`config.mk`:
```
export PLATFORM = asap7
export DESIGN_NAME = thermal_overlay_flat
export DESIGN_NICKNAME = d
export VERILOG_FILES = /design/src/rtl/thermal_overlay_if.sv /design/src/rtl/thermal_overlay.sv /design/src/flat_wrapper.sv
export SDC_FILE = /design/constraint.sdc
export NUM_CORES = 1
export LEC_CHECK = 0
export BUFFER_PORTS_ARGS = -buffer_cell BUFx2_ASAP7_75t_R
export CAP_MARGIN = 10
export CORE_ASPECT_RATIO = 1.2
export CORE_MARGIN = 2.5
export CORE_UTILIZATION = 58
export CORNER = BC
export DETAILED_ROUTE_END_ITERATION = 16
export MAX_ROUTING_LAYER = M5
export PLACE_DENSITY = 0.9
export SLEW_MARGIN = 0
export SYNTH_ARGS = -nofsm -noshare
export SYNTH_HDL_FRONTEND = slang
export SYNTH_SLANG_ARGS = --single-unit
```
`constraint.sdc`:
```
# times in ps, capacitances in fF
create_clock -name i_clk -period 395 [get_ports i_clk]
set_input_delay 98.75 -clock i_clk [delete_from_list [all_inputs] [get_ports i_clk]]
set_output_delay 98.75 -clock i_clk [all_outputs]
set_load 0.5 [all_outputs]
```
`src/rtl/thermal_overlay_if.sv`:
```
// thermal_overlay_if: frame-buffer read port (address out, data back one cycle later)
interface thermal_overlay_if #(parameter int p_addrw = 10);
  logic rd_valid;
  logic [p_addrw-1:0] rd_addr;
  logic [7:0] rd_data;
  modport master(output rd_valid, rd_addr, input rd_data);
  modport slave(input rd_valid, rd_addr, output rd_data);
endinterface

```
`src/rtl/thermal_overlay.sv`:
```
// thermal_overlay: reads the thermal frame buffer, false-colours it and composites
// the upscaled window over camera video with all outputs delay-matched to 4 cycles.
module thermal_overlay #(
  parameter int p_scale_shift = 3,
  parameter int p_cols = 32,
  parameter int p_rows = 24,
  parameter int p_addrw = 10
) (
  input  logic i_clk,
  input  logic i_rst,
  input  logic i_hsync,
  input  logic i_vsync,
  input  logic i_de,
  input  logic signed [15:0] i_x_pos,
  input  logic signed [15:0] i_y_pos,
  input  logic [2:0][7:0] i_cam_data,
  input  logic i_mode_next,
  thermal_overlay_if.master fb,
  output logic o_hsync,
  output logic o_vsync,
  output logic o_de,
  output logic [2:0][7:0] o_data,
  output logic [1:0] o_mode
);
  logic [31:0] cx, cy;
  logic in_win, boundary, acc_en;
  logic rd_valid_q, rd_valid_d;
  logic [p_addrw-1:0] rd_addr_q, rd_addr_d;
  logic [3:0] hs_q, hs_d, vs_q, vs_d, de_q, de_d, win_q, win_d;
  logic [3:0][23:0] cam_q, cam_d;
  logic vs_prev_q, vs_prev_d, pend_q, pend_d;
  logic [7:0] acc_min_q, acc_min_d, acc_max_q, acc_max_d, min_r_q, min_r_d;
  logic [2:0] sh_r_q, sh_r_d, msb;
  logic [1:0] mode_q, mode_d;
  logic [7:0] v_q, v_d, span, k;
  logic [15:0] diff;
  logic [23:0] pal, data_q, data_d;
  always_comb begin
    cx = {16'd0, i_x_pos} >> p_scale_shift;
    cy = {16'd0, i_y_pos} >> p_scale_shift;
    in_win = !i_x_pos[15] && !i_y_pos[15] && cx < 32'(p_cols) && cy < 32'(p_rows);
    rd_valid_d = in_win;
    rd_addr_d = in_win ? p_addrw'(cy * 32'(p_cols) + cx) : '0;
    hs_d = {hs_q[2:0], i_hsync};
    vs_d = {vs_q[2:0], i_vsync};
    de_d = {de_q[2:0], i_de};
    win_d = {win_q[2:0], in_win};
    cam_d = {cam_q[2:0], i_cam_data};
    vs_prev_d = i_vsync;
    boundary = i_vsync && !vs_prev_q;
    // RAM data for a sample lines up with stage 1 of the delay line
    acc_en = win_q[1] && de_q[1];
    span = acc_max_q - acc_min_q;
    msb = '0;
    for (int i = 1; i < 8; i++) msb = span[i] ? 3'(i) : msb;
    acc_min_d = boundary ? 8'd255 : (acc_en && fb.rd_data < acc_min_q) ? fb.rd_data : acc_min_q;
    acc_max_d = boundary ? 8'd0 : (acc_en && fb.rd_data > acc_max_q) ? fb.rd_data : acc_max_q;
    min_r_d = (boundary && acc_max_q >= acc_min_q) ? acc_min_q : min_r_q;
    sh_r_d = (boundary && acc_max_q >= acc_min_q) ? 3'd7 - msb : sh_r_q;
    pend_d = i_mode_next || (pend_q && !boundary);
    mode_d = (boundary && pend_q) ? mode_q + 2'd1 : mode_q;
    diff = {8'd0, fb.rd_data - min_r_q} << sh_r_q;
    v_d = mode_q != 2'd3 ? fb.rd_data : fb.rd_data < min_r_q ? 8'd0 : |diff[15:8] ? 8'd255 : diff[7:0];
    k = {v_q[5:0], 2'b00};
    pal = v_q < 8'd64 ? {k, 16'd0} : v_q < 8'd128 ? {8'd252 - k, 8'd0, k} :
          v_q < 8'd192 ? {8'd0, k, 8'd255} : {k, 16'hFFFF};
    data_d = !de_q[2] ? 24'd0 : (win_q[2] && mode_q != 2'd0) ? (mode_q == 2'd1 ? {3{v_q}} : pal) : cam_q[2];
  end
  always_ff @(posedge i_clk) begin
    if (i_rst) begin
      rd_valid_q <= 1'b0;
      rd_addr_q <= '0;
      hs_q <= '0;
      vs_q <= '0;
      de_q <= '0;
      win_q <= '0;
      cam_q <= '0;
      vs_prev_q <= 1'b0;
      pend_q <= 1'b0;
      acc_min_q <= 8'd255;
      acc_max_q <= 8'd0;
      min_r_q <= 8'd0;
      sh_r_q <= 3'd0;
      mode_q <= 2'd0;
      v_q <= 8'd0;
      data_q <= 24'd0;
    end else begin
      rd_valid_q <= rd_valid_d;
      rd_addr_q <= rd_addr_d;
      hs_q <= hs_d;
      vs_q <= vs_d;
      de_q <= de_d;
      win_q <= win_d;
      cam_q <= cam_d;
      vs_prev_q <= vs_prev_d;
      pend_q <= pend_d;
      acc_min_q <= acc_min_d;
      acc_max_q <= acc_max_d;
      min_r_q <= min_r_d;
      sh_r_q <= sh_r_d;
      mode_q <= mode_d;
      v_q <= v_d;
      data_q <= data_d;
    end
  end
  assign fb.rd_valid = rd_valid_q;
  assign fb.rd_addr = rd_addr_q;
  assign o_hsync = hs_q[3];
  assign o_vsync = vs_q[3];
  assign o_de = de_q[3];
  assign o_data = data_q;
  assign o_mode = mode_q;
endmodule

```
`src/flat_wrapper.sv`:
```
// flat-port wrapper written by rule: the top's interface ports become plain ports
module thermal_overlay_flat 
#(
  parameter int p_scale_shift = 3,
  parameter int p_cols = 32,
  parameter int p_rows = 24,
  parameter int p_addrw = 10
)
  (i_clk, i_rst, i_hsync, i_vsync, i_de, i_x_pos, i_y_pos, i_cam_data, i_mode_next, o_hsync, o_vsync, o_de, o_data, o_mode, fb_rd_valid, fb_rd_addr, fb_rd_data);
  thermal_overlay_if #(.p_addrw(p_addrw)) fb_i ();
  input  logic i_clk;
  input  logic i_rst;
  input  logic i_hsync;
  input  logic i_vsync;
  input  logic i_de;
  input  logic signed [15:0] i_x_pos;
  input  logic signed [15:0] i_y_pos;
  input  logic [2:0][7:0] i_cam_data;
  input  logic i_mode_next;
  output logic o_hsync;
  output logic o_vsync;
  output logic o_de;
  output logic [2:0][7:0] o_data;
  output logic [1:0] o_mode;
  output wire logic [$bits(fb_i.rd_valid)-1:0] fb_rd_valid;
  output wire logic [$bits(fb_i.rd_addr)-1:0] fb_rd_addr;
  input wire logic [$bits(fb_i.rd_data)-1:0] fb_rd_data;
  assign fb_rd_valid = fb_i.rd_valid;
  assign fb_rd_addr = fb_i.rd_addr;
  assign fb_i.rd_data = fb_rd_data;
  thermal_overlay #(.p_scale_shift(p_scale_shift), .p_cols(p_cols), .p_rows(p_rows), .p_addrw(p_addrw)) u_core (.i_clk(i_clk), .i_rst(i_rst), .i_hsync(i_hsync), .i_vsync(i_vsync), .i_de(i_de), .i_x_pos(i_x_pos), .i_y_pos(i_y_pos), .i_cam_data(i_cam_data), .i_mode_next(i_mode_next), .fb(fb_i), .o_hsync(o_hsync), .o_vsync(o_vsync), .o_de(o_de), .o_data(o_data), .o_mode(o_mode));
endmodule
```
-- Word-level counts from Yosys, hierarchy flattened
Cells that the tools add are included.
- add/sub/neg operators: 6
- order comparisons: 9
- equality and inequality tests: 2
- shift operators: 1
- multiplexer cells: 15
- bitwise logic cells: 2
- reductions and logical operators: 21
- operator list (cell ; count):
    24-bit 2-to-1 mux ; 5
    8-bit 2-to-1 mux ; 3
    3-bit 2-to-1 mux ; 6
    8-bit less-than comparator ; 2
    8-bit less-than comparator, second input constant ; 2
    8-bit by 3-bit << shifter with 16-bit output ; 1
    8-bit subtractor ; 2
    13-bit by 5-bit less-than comparator with 1-bit output, second input constant ; 1
    13-bit by 6-bit less-than comparator with 1-bit output, second input constant ; 1
    1-bit logical AND ; 11
    10-bit adder ; 1
    8-bit greater-or-equal comparator ; 1
    8-bit > comparator ; 1
    8-bit by 7-bit less-than comparator with 1-bit output, second input constant ; 1
    8-bit OR reduction ; 1
    8-bit subtractor, first input constant ; 1
    2-bit OR reduction ; 3
    1-bit logical NOT ; 4
    3-bit subtractor, first input constant ; 1
    2-bit by 1-bit adder with 2-bit output, second input constant ; 1
    2-bit by 1-bit equality test with 1-bit output, second input constant ; 1
    2-bit inequality test, second input constant ; 1
    1-bit NOT ; 2
    2-bit nonzero test ; 1
    2 further kinds ; 2
- register bits: 161
- input port bits: 70
- output and inout port bits: 40
- word-level logic and storage cells: 74

-- Longest topological paths before layout
Gate-level depths: netlist of the first run.
- depth in word-level cells: 9
- mapped depth: 17
- mapped depth without buffers: 17

-- Least setup slack after synthesis of the first run
OpenSTA, ideal clock, no wires.
- path kind: input port to flip-flop
- from: input fb_rd_data[0]
- to: register u_core.v_q[7]
- setup time: 10.1 ps
- data arrival time: 344.3 ps
- data required time: 384.9 ps
- setup slack: 40.6 ps
- stages: 11
- buffers on the path: 1
- cells stage by stage: BUFx3 NOR2x1 FAx1 AO21x1 AO221x1 AO21x1 AND2x2 AO222x2 OR4x2 AO21x2 OA211x2
- longest elaborated chain between the ends: 6
- elaborated cells on any way between the ends: 7
- classes of those cells: add/sub: 1; order compare: 1; shift: 1; mux: 3; reduce/logical: 1
- ends and longest elaborated chain (item ; RTL line ; RTL):
    start: declaration ; flat_wrapper.sv:27 ; input wire logic [$bits(fb_i.rd_data)-1:0] fb_rd_data;
    8-bit subtractor ; thermal_overlay.sv:62 ; diff = {8'd0, fb.rd_data - min_r_q} << sh_r_q;
    8-bit by 3-bit << shifter with 16-bit output ; thermal_overlay.sv:62 ;
    8-bit OR reduction ; thermal_overlay.sv:63 ; v_d = mode_q != 2'd3 ? fb.rd_data : fb.rd_data < min_r_q ? 8'd0 : |diff[15:8] ? 8'd255 : diff[7:0];
    8-bit 2-to-1 mux ; thermal_overlay.sv:63 ;
    8-bit 2-to-1 mux * (2 in series) ; thermal_overlay.sv:63 ;
    end signal: assignment ; thermal_overlay.sv:102 ; v_q <= v_d;
    end: declaration ; thermal_overlay.sv:35 ; logic [7:0] v_q, v_d, span, k;
Every way passes the cells marked *; elsewhere a longest branch is shown, timed or not.
A chain may end at the register's enable or synchronous reset.

-- Final worst setup path of the first run
- from: register u_core.acc_min_q[0]
- to: register u_core.sh_r_q[2]
- longest elaborated chain between the ends: 9
- elaborated cells on any way between the ends: 11
- classes of those cells: add/sub: 2; order compare: 1; mux: 7; reduce/logical: 1
- ends and longest elaborated chain (item ; RTL line ; RTL):
    start: declaration ; thermal_overlay.sv:32 ; logic [7:0] acc_min_q, acc_min_d, acc_max_q, acc_max_d, min_r_q, min_r_d;
    start signal: assignment ; thermal_overlay.sv:97 ; acc_min_q <= acc_min_d;
    8-bit subtractor ; thermal_overlay.sv:53 ; span = acc_max_q - acc_min_q;
    1-bit 2-to-1 mux ; thermal_overlay.sv:55 ; for (int i = 1; i < 8; i++) msb = span[i] ? 3'(i) : msb;
    3-bit 2-to-1 mux (6 in series) ; thermal_overlay.sv:55 ;
    3-bit subtractor ; thermal_overlay.sv:59 ; sh_r_d = (boundary && acc_max_q >= acc_min_q) ? 3'd7 - msb : sh_r_q;
    end signal: assignment ; thermal_overlay.sv:100 ; sh_r_q <= sh_r_d;
    end: declaration ; thermal_overlay.sv:33 ; logic [2:0] sh_r_q, sh_r_d, msb;
Several ways; a longest one is shown, not always the timed one.

==> results of run 1 <==
state kept, by name, indices dropped and copies added (netlist names):
signal             cells
u_core.pend_q          1
u_core.o_data         24
u_core.fb.rd_addr     10
u_core.win_q           3
u_core.sh_r_q          3
u_core.min_r_q         8
u_core.cam_d          72
u_core.hs_q            4
u_core.vs_q            4
u_core.de_q            4
u_core.acc_max_q       8
u_core.acc_min_q       8
u_core.o_mode          2
u_core.v_q             8
worst max-delay path, stage by stage, from the launching register on:
cell	delay, ps
DFFHQNx1	38
INVx1	15
NAND2x1	10
FAx1	16
INVx1	13
FAx1	17
INVx1	13
FAx1	26
INVx1	15
FAx1	24
INVx1	12
MAJx2	22
MAJx2	22
MAJx2	23
NAND2x1	31
NOR2x1	21
AO32x1	26
AND2x2	15
layout by cell type (no fill, tap or decap), drive strengths merged, types with 9 or more instances in the layout:
cell and n:
AND2 67, AO21 59, AO22 9, AOI21 11, AOI211 13, BUF 131, DFFHQN 159, INV 88
MAJ 12, NAND2 27, NOR2 74, OA21 15, OA211 45, OR2 11, OR3 21, XNOR2 19
worst min-delay path by stage:
| stage | start | endpoint | slack, ps | cells after the start |
|---|---|---|---|---|
| after floorplan | u_core.de_q[0] | u_core.de_q[1] | 33 | 1 |
| after global placement | u_core.cam_d[47] | u_core.cam_d[71] | 33 | 1 |
| after detailed placement | u_core.cam_d[25] | u_core.cam_d[49] | 33 | 1 |
| after CTS | u_core.cam_d[41] | u_core.cam_d[65] | 30 | 1 |
| after global routing | u_core.cam_d[59] | u_core.cam_d[83] | 31 | 1 |
| final | u_core.cam_d[59] | u_core.cam_d[83] | 31 | 1 |
power by group:
part | switching [mW] | total [mW] | internal [mW] | leakage (nW)
logic | 0.0471 | 0.103 | 0.0555 | 41.5
clock network | 0.283 | 0.690 | 0.407 | 6.28
registers | 0.0115 | 0.631 | 0.620 | 25.6
total | 0.342 | 1.42 | 1.08 | 73.4
routing by layer:
layer | up-vias | global-route usage | share of wire
M7 | - | - | 0
M3 | 341 | 0.144 | 0.50
M1 | 2617 | - | -
M5 | 0 | 0.0292 | 0.058
M4 | 81 | 0.0347 | 0.11
M2 | 3338 | 0.126 | 0.33
M6 | 0 | - | 0
logic make-up after synthesis:
| group | share of synthesized area |
|---|---|
| compound gates | 0.215 |
| buf+inv | 0.0728 |
| xor+xnor | 0.0422 |
| simple gates | 0.188 |
| fa+ha+maj | 0.0312 |
| flops | 0.451 |
final cells by class:
type / instances / area (sq um)
clock buffer: 22 / 5.23
clock inverter: 10 / 2.57
fill: 757 / 55.1
inverter: 84 / 3.67
multi-input combinational: 452 / 49.0
sequential: 159 / 46.4
tap: 106 / 3.09
timing repair buffer: 109 / 8.03
==> run_results.csv, run 1 <==
group,metric,value,unit
status,status,"finished, final reports clean",
timing,maxSlewViolCount,0,
setup_path,path_max_fanout,11,
finish,drive_gt1_frac,0.400,
yosys,ys_top_cells_by_area,"DFFHQNx1, NOR2x1, AND2x2",
placement,dp_cells,910,
clocking,htree_levels,4,
setup_path,reg2reg_slack,28,ps
detailed_routing,first_iter_violations,228,
power_and_ir_drop,powerDensity,12100,nW/um^2
clocking,post-cts-setup-buffers,0,
yosys,synthTopCellsByCount,"DFFHQNx1, INVx1, NOR2x1",
global_routing,grt_pass1_vias,6202,
detailed_routing,drt-total-wl,1.90,mm
yosys,synth.most_common_cell,"DFFHQNx1",
floorplanning,start_util,0.594,
timing,setup_ws,28.0,ps
yosys,netlist.area_leader.share,0.451,
yosys,synthArstFlopShare,0,
detailed_routing,vias,6377,
clocking,clk_path_buf_depth,2,
power_and_ir_drop,max-vdd-ir-drop,4.57,mV
setup_path,r2r_start,"u_core.acc_min_q[0]",
finish,nNetsFinal,901,
floorplanning,rows,53,
finish,finalInstanceArea,118,sq um
placement,portBuffers,103,
setup_path,crit_path_end,"u_core.sh_r_q[2]",
run,drv_cap,0,
timing,fin_worst_skew,3.89,ps
yosys,synth_nets,817,
detailed_routing,wire_per_inst,2.02,um
timing,rsz0062_at_grt,"false",
placement,placed_area,110,sq um
placement,dpl.hpwl,1.40,mm
floorplanning,dieArea,336,sq um
yosys,ys_ff_latch,159,
power_and_ir_drop,power.leakage,73.4,nW
timing,fin_crit,367,ps
setup_path,crit_required,453,ps
clocking,cts.sinks,159,
clocking,tritoncts,"done",
timing,period_share,0.929,
clocking,root_buffer,"BUFx4",
setup_path,rr_endpoint,"u_core.sh_r_q[2]",
setup_path,start_kind,"register",
detailed_routing,m3_length,953,um
finish,stdcell_count,942,
floorplanning,die_height,19.6,um
clocking,ctsHoldBuffers,0,
yosys,yosysTopAreaCell,"DFFHQNx1",
timing,finalSetupViolations,0,
detailed_routing,drc,0,
floorplanning,num_io_pins,110,
timing,fmax,2720,MHz
timing,hold_viol_final,0,
placement,dpl_worst_slack,33.3,ps
yosys,synth_cells,739,
timing,setup-tns-final,0,ps
worst_hold_path,hold_path.class,"register to register",
floorplanning,die_x,17.2,um
setup_path,rr_worst_depth,17,
detailed_routing,first_pass_iters,4,
finish,diodes,0,
yosys,synth_warnings,1,
yosys,synth.distinct_cells,42,
detailed_routing,wl_m2,630,um
finish,area_growth,14.7,%
floorplanning,design.core.area,173,sq um
clocking,clock_latency,63,ps
power_and_ir_drop,power,1.42,mW
detailed_routing,wl_m4,206,um
yosys,syn_area,103,sq um
clocking,cts_buffers,17,
clocking,clk_pin_slew_worst_paths,14,ps
setup_path,timing_worst_setup_path_type,"register to register",
yosys,synth_top_flop_cell,"DFFHQNx1",
timing,tightest_slew,128,ps
clocking,cts_resized,0,
setup_path,end_kind,"register",
global_routing,grt_pass1_wl,3.05,mm
detailed_routing,via_per_inst,6.77,
detailed_routing,ant_nets,0,
yosys,ys_seq_area_frac,0.451,
setup_path,cp.arrival,425,ps
timing,relSlewSlack,0.601,
finish,post-route-util,0.682,
placement,gp_congestion,0.573,
timing,fin_hold_ws,30.6,ps
global_routing,grt_max_degree,44,
yosys,syn_area_per_cell,0.139,sq um
global_routing,grt_overflow,0,
global_routing,grt_usage,0.0893,
setup_path,crit_start,"u_core.acc_min_q[0]",
No activity file was read; power rests on OpenSTA's default activity.
==> run 2: changes to the inputs <==
--- a/config.mk
+++ b/config.mk
@@ -5,6 +5,7 @@
 export SDC_FILE = /design/constraint.sdc
 export NUM_CORES = 1
 export LEC_CHECK = 0
+export ABC_AREA = 1
 export BUFFER_PORTS_ARGS = -buffer_cell BUFx2_ASAP7_75t_R
 export CAP_MARGIN = 10
 export CORE_ASPECT_RATIO = 1.2
==> run_results.csv, run 2 <==
group,metric,value,unit
status,status,"finished, final reports clean",
detailed_routing,first_iter_violations,253,
yosys,synth.distinct_cells,37,
timing,maxSlewViolCount,0,
timing,fmax,2900,MHz
yosys,syn_area_per_cell,0.136,sq um
timing,fin_worst_skew,4.48,ps
timing,period_share,0.874,
detailed_routing,first_pass_iters,4,
yosys,synth_nets,837,
clocking,clk_path_buf_depth,2,
global_routing,grt_pass1_vias,5868,
timing,setup-tns-final,0,ps
setup_path,crit_required,448,ps
finish,final_cell_mix,"DFFHQNx1, INVx1, BUFx2",
floorplanning,dieArea,336,sq um
yosys,ys_seq_area_frac,0.450,
clocking,clock_latency,62,ps
finish,area_growth,14.1,%
clocking,post-cts-setup-buffers,0,
yosys,yosysTopAreaCell,"DFFHQNx1",
timing,setup_ws,49.6,ps
timing,tightest_slew,120,ps
floorplanning,start_util,0.595,
clocking,root_buffer,"BUFx4",
finish,largest_reg_flops,72,
global_routing,grt_pass1_wl,2.75,mm
finish,diodes,0,
timing,hold_viol_final,0,
setup_path,crit_buf_inv,6,
detailed_routing,m3_length,842,um
power_and_ir_drop,powerDensity,11300,nW/um^2
detailed_routing,drc,0,
floorplanning,num_io_pins,110,
detailed_routing,ant_nets,0,
worst_hold_path,hold_path.class,"register to register",
detailed_routing,wl_m2,566,um
setup_path,path_max_fanout,12,
clocking,clk_pin_slew_worst_paths,13,ps
setup_path,cp.arrival,399,ps
yosys,ys_top_cells_by_area,"DFFHQNx1, NOR2x1, AOI21x1",
finish,finalInstanceArea,117,sq um
clocking,htree_levels,4,
placement,placed_area,111,sq um
setup_path,timing_worst_setup_path_type,"register to register",
detailed_routing,drt-total-wl,1.72,mm
finish,nNetsFinal,927,
yosys,synth.most_common_cell,"DFFHQNx1",
placement,gp_congestion,0.608,
clocking,cts.sinks,159,
yosys,syn_area,103,sq um
timing,fin_crit,345,ps
power_and_ir_drop,power.leakage,71.9,nW
yosys,netlist.area_leader.share,0.450,
setup_path,start_kind,"register",
power_and_ir_drop,power,1.33,mW
finish,drive_gt1_frac,0.324,
clocking,tritoncts,"done",
floorplanning,rows,53,
global_routing,grt_overflow,0,
clocking,cts_resized,0,
finish,post-route-util,0.679,
setup_path,crit_family,"buffers and inverters",
setup_path,end_kind,"register",
timing,relSlewSlack,0.626,
yosys,synth_warnings,1,
floorplanning,design.core.area,173,sq um
placement,portBuffers,103,
run,drv_cap,0,
placement,dpl_worst_slack,44.7,ps
setup_path,max_stage_delay,44,ps
floorplanning,die_height,19.6,um
yosys,synth_cells,759,
yosys,ys_ff_latch,159,
global_routing,grt_max_degree,70,
detailed_routing,vias,6019,
detailed_routing,wire_per_inst,1.77,um
clocking,ctsHoldBuffers,0,
detailed_routing,via_per_inst,6.22,
setup_path,slowest_stage,"DFFHQNx1",
timing,finalSetupViolations,0,
setup_path,crit_top_cell,"INVx1",
placement,dpl.hpwl,1.37,mm
detailed_routing,wl_m4,193,um
yosys,synthTopCellsByCount,"DFFHQNx1, INVx1, NOR2x1",
yosys,synthArstFlopShare,0,
yosys,synth_top_flop_cell,"DFFHQNx1",
timing,rsz0062_at_grt,"false",
global_routing,grt_usage,0.0813,
power_and_ir_drop,max-vdd-ir-drop,3.89,mV
floorplanning,die_x,17.2,um
clocking,cts_buffers,17,
finish,final_common_cell,"DFFHQNx1",
setup_path,worstPathCellList,"INVx1 -> FAx1 -> INVx1 -> FAx1 -> INVx1 -> FAx1 -> INVx1 -> FAx1 -> INVx1 -> AO21x1 -> OA21x2 -> AO21x1 -> AND2x2 -> INVx1 -> OA21x2",
run 2: cell count changes after synthesis, moves of 14 or more:
| cell | delta |
|---|---|
| AOI21x1 | +30 |
| XNOR2x2 | -18 |
| XOR2x2 | +14 |
| AND2x2 | -14 |
| OA211x2 | -32 |
| NOR2x1 | +19 |
| OAI21x1 | +30 |
| INVx1 | +25 |
| OR3x1 | -21 |
| OA21x2 | +21 |
run 2: area by class of cell:
cell class / count / area [sq um]
multi-input cells: 454 / 48.5
flip-flops and latches: 159 / 46.4
fillers: 779 / 55.6
repair buffers: 106 / 7.83
well taps: 106 / 3.09
inverters: 111 / 4.91
clock buffers: 20 / 4.16
clock inverters: 12 / 2.60
run 2: power by group:
| group | total [mW] | switching (mW) | internal, mW |
|---|---|---|---|
| logic | 0.111 | 0.0584 | 0.0529 |
| registers | 0.629 | 0.00959 | 0.620 |
| clock network | 0.590 | 0.268 | 0.322 |
| total | 1.33 | 0.336 | 0.994 |
run 2: per-layer routing:
metal,GRT usage,vias up,share of wire
M1,-,2591,-
M2,0.111,3099,0.33
M3,0.127,253,0.49
M4,0.0335,76,0.11
M5,0.0341,0,0.066
M6,-,0,0
M7,-,-,0
run 2: kinds of logic (layout without fill, tap and decap cells):
family          count (synthesis)  in the layout  share of synthesized area
fa+ha+maj                      11             11                     0.0197
simple gates                  221            221                      0.196
compound gates                199            199                      0.220
buf+inv                       146            249                     0.0782
flops                         159            159                      0.450
xor+xnor                       23             23                     0.0360
run 2: path summary, 6_finish.rpt:
| path | startpoint | to | slack (ps) | cells past startpoint |
|---|---|---|---|---|
| setup reg to reg | u_core.acc_max_q[1] | u_core.sh_r_q[1] | 50 | 15 |
| setup / recovery | u_core.acc_max_q[1] | u_core.sh_r_q[1] | 50 | 15 |
| hold reg to reg | u_core.cam_d[26] | u_core.cam_d[50] | 29 | 1 |
| hold / removal | u_core.cam_d[26] | u_core.cam_d[50] | 29 | 1 |
run 2: metrics by stage:
step / hold slack, ps / std cells
finish: 29.4 / 968
global route: 30.4 / 968
CTS: 29.3 / 968
detailed placement: 33.1 / 936
global placement: 32.9 / 936
floorplan: 32.8 / 759
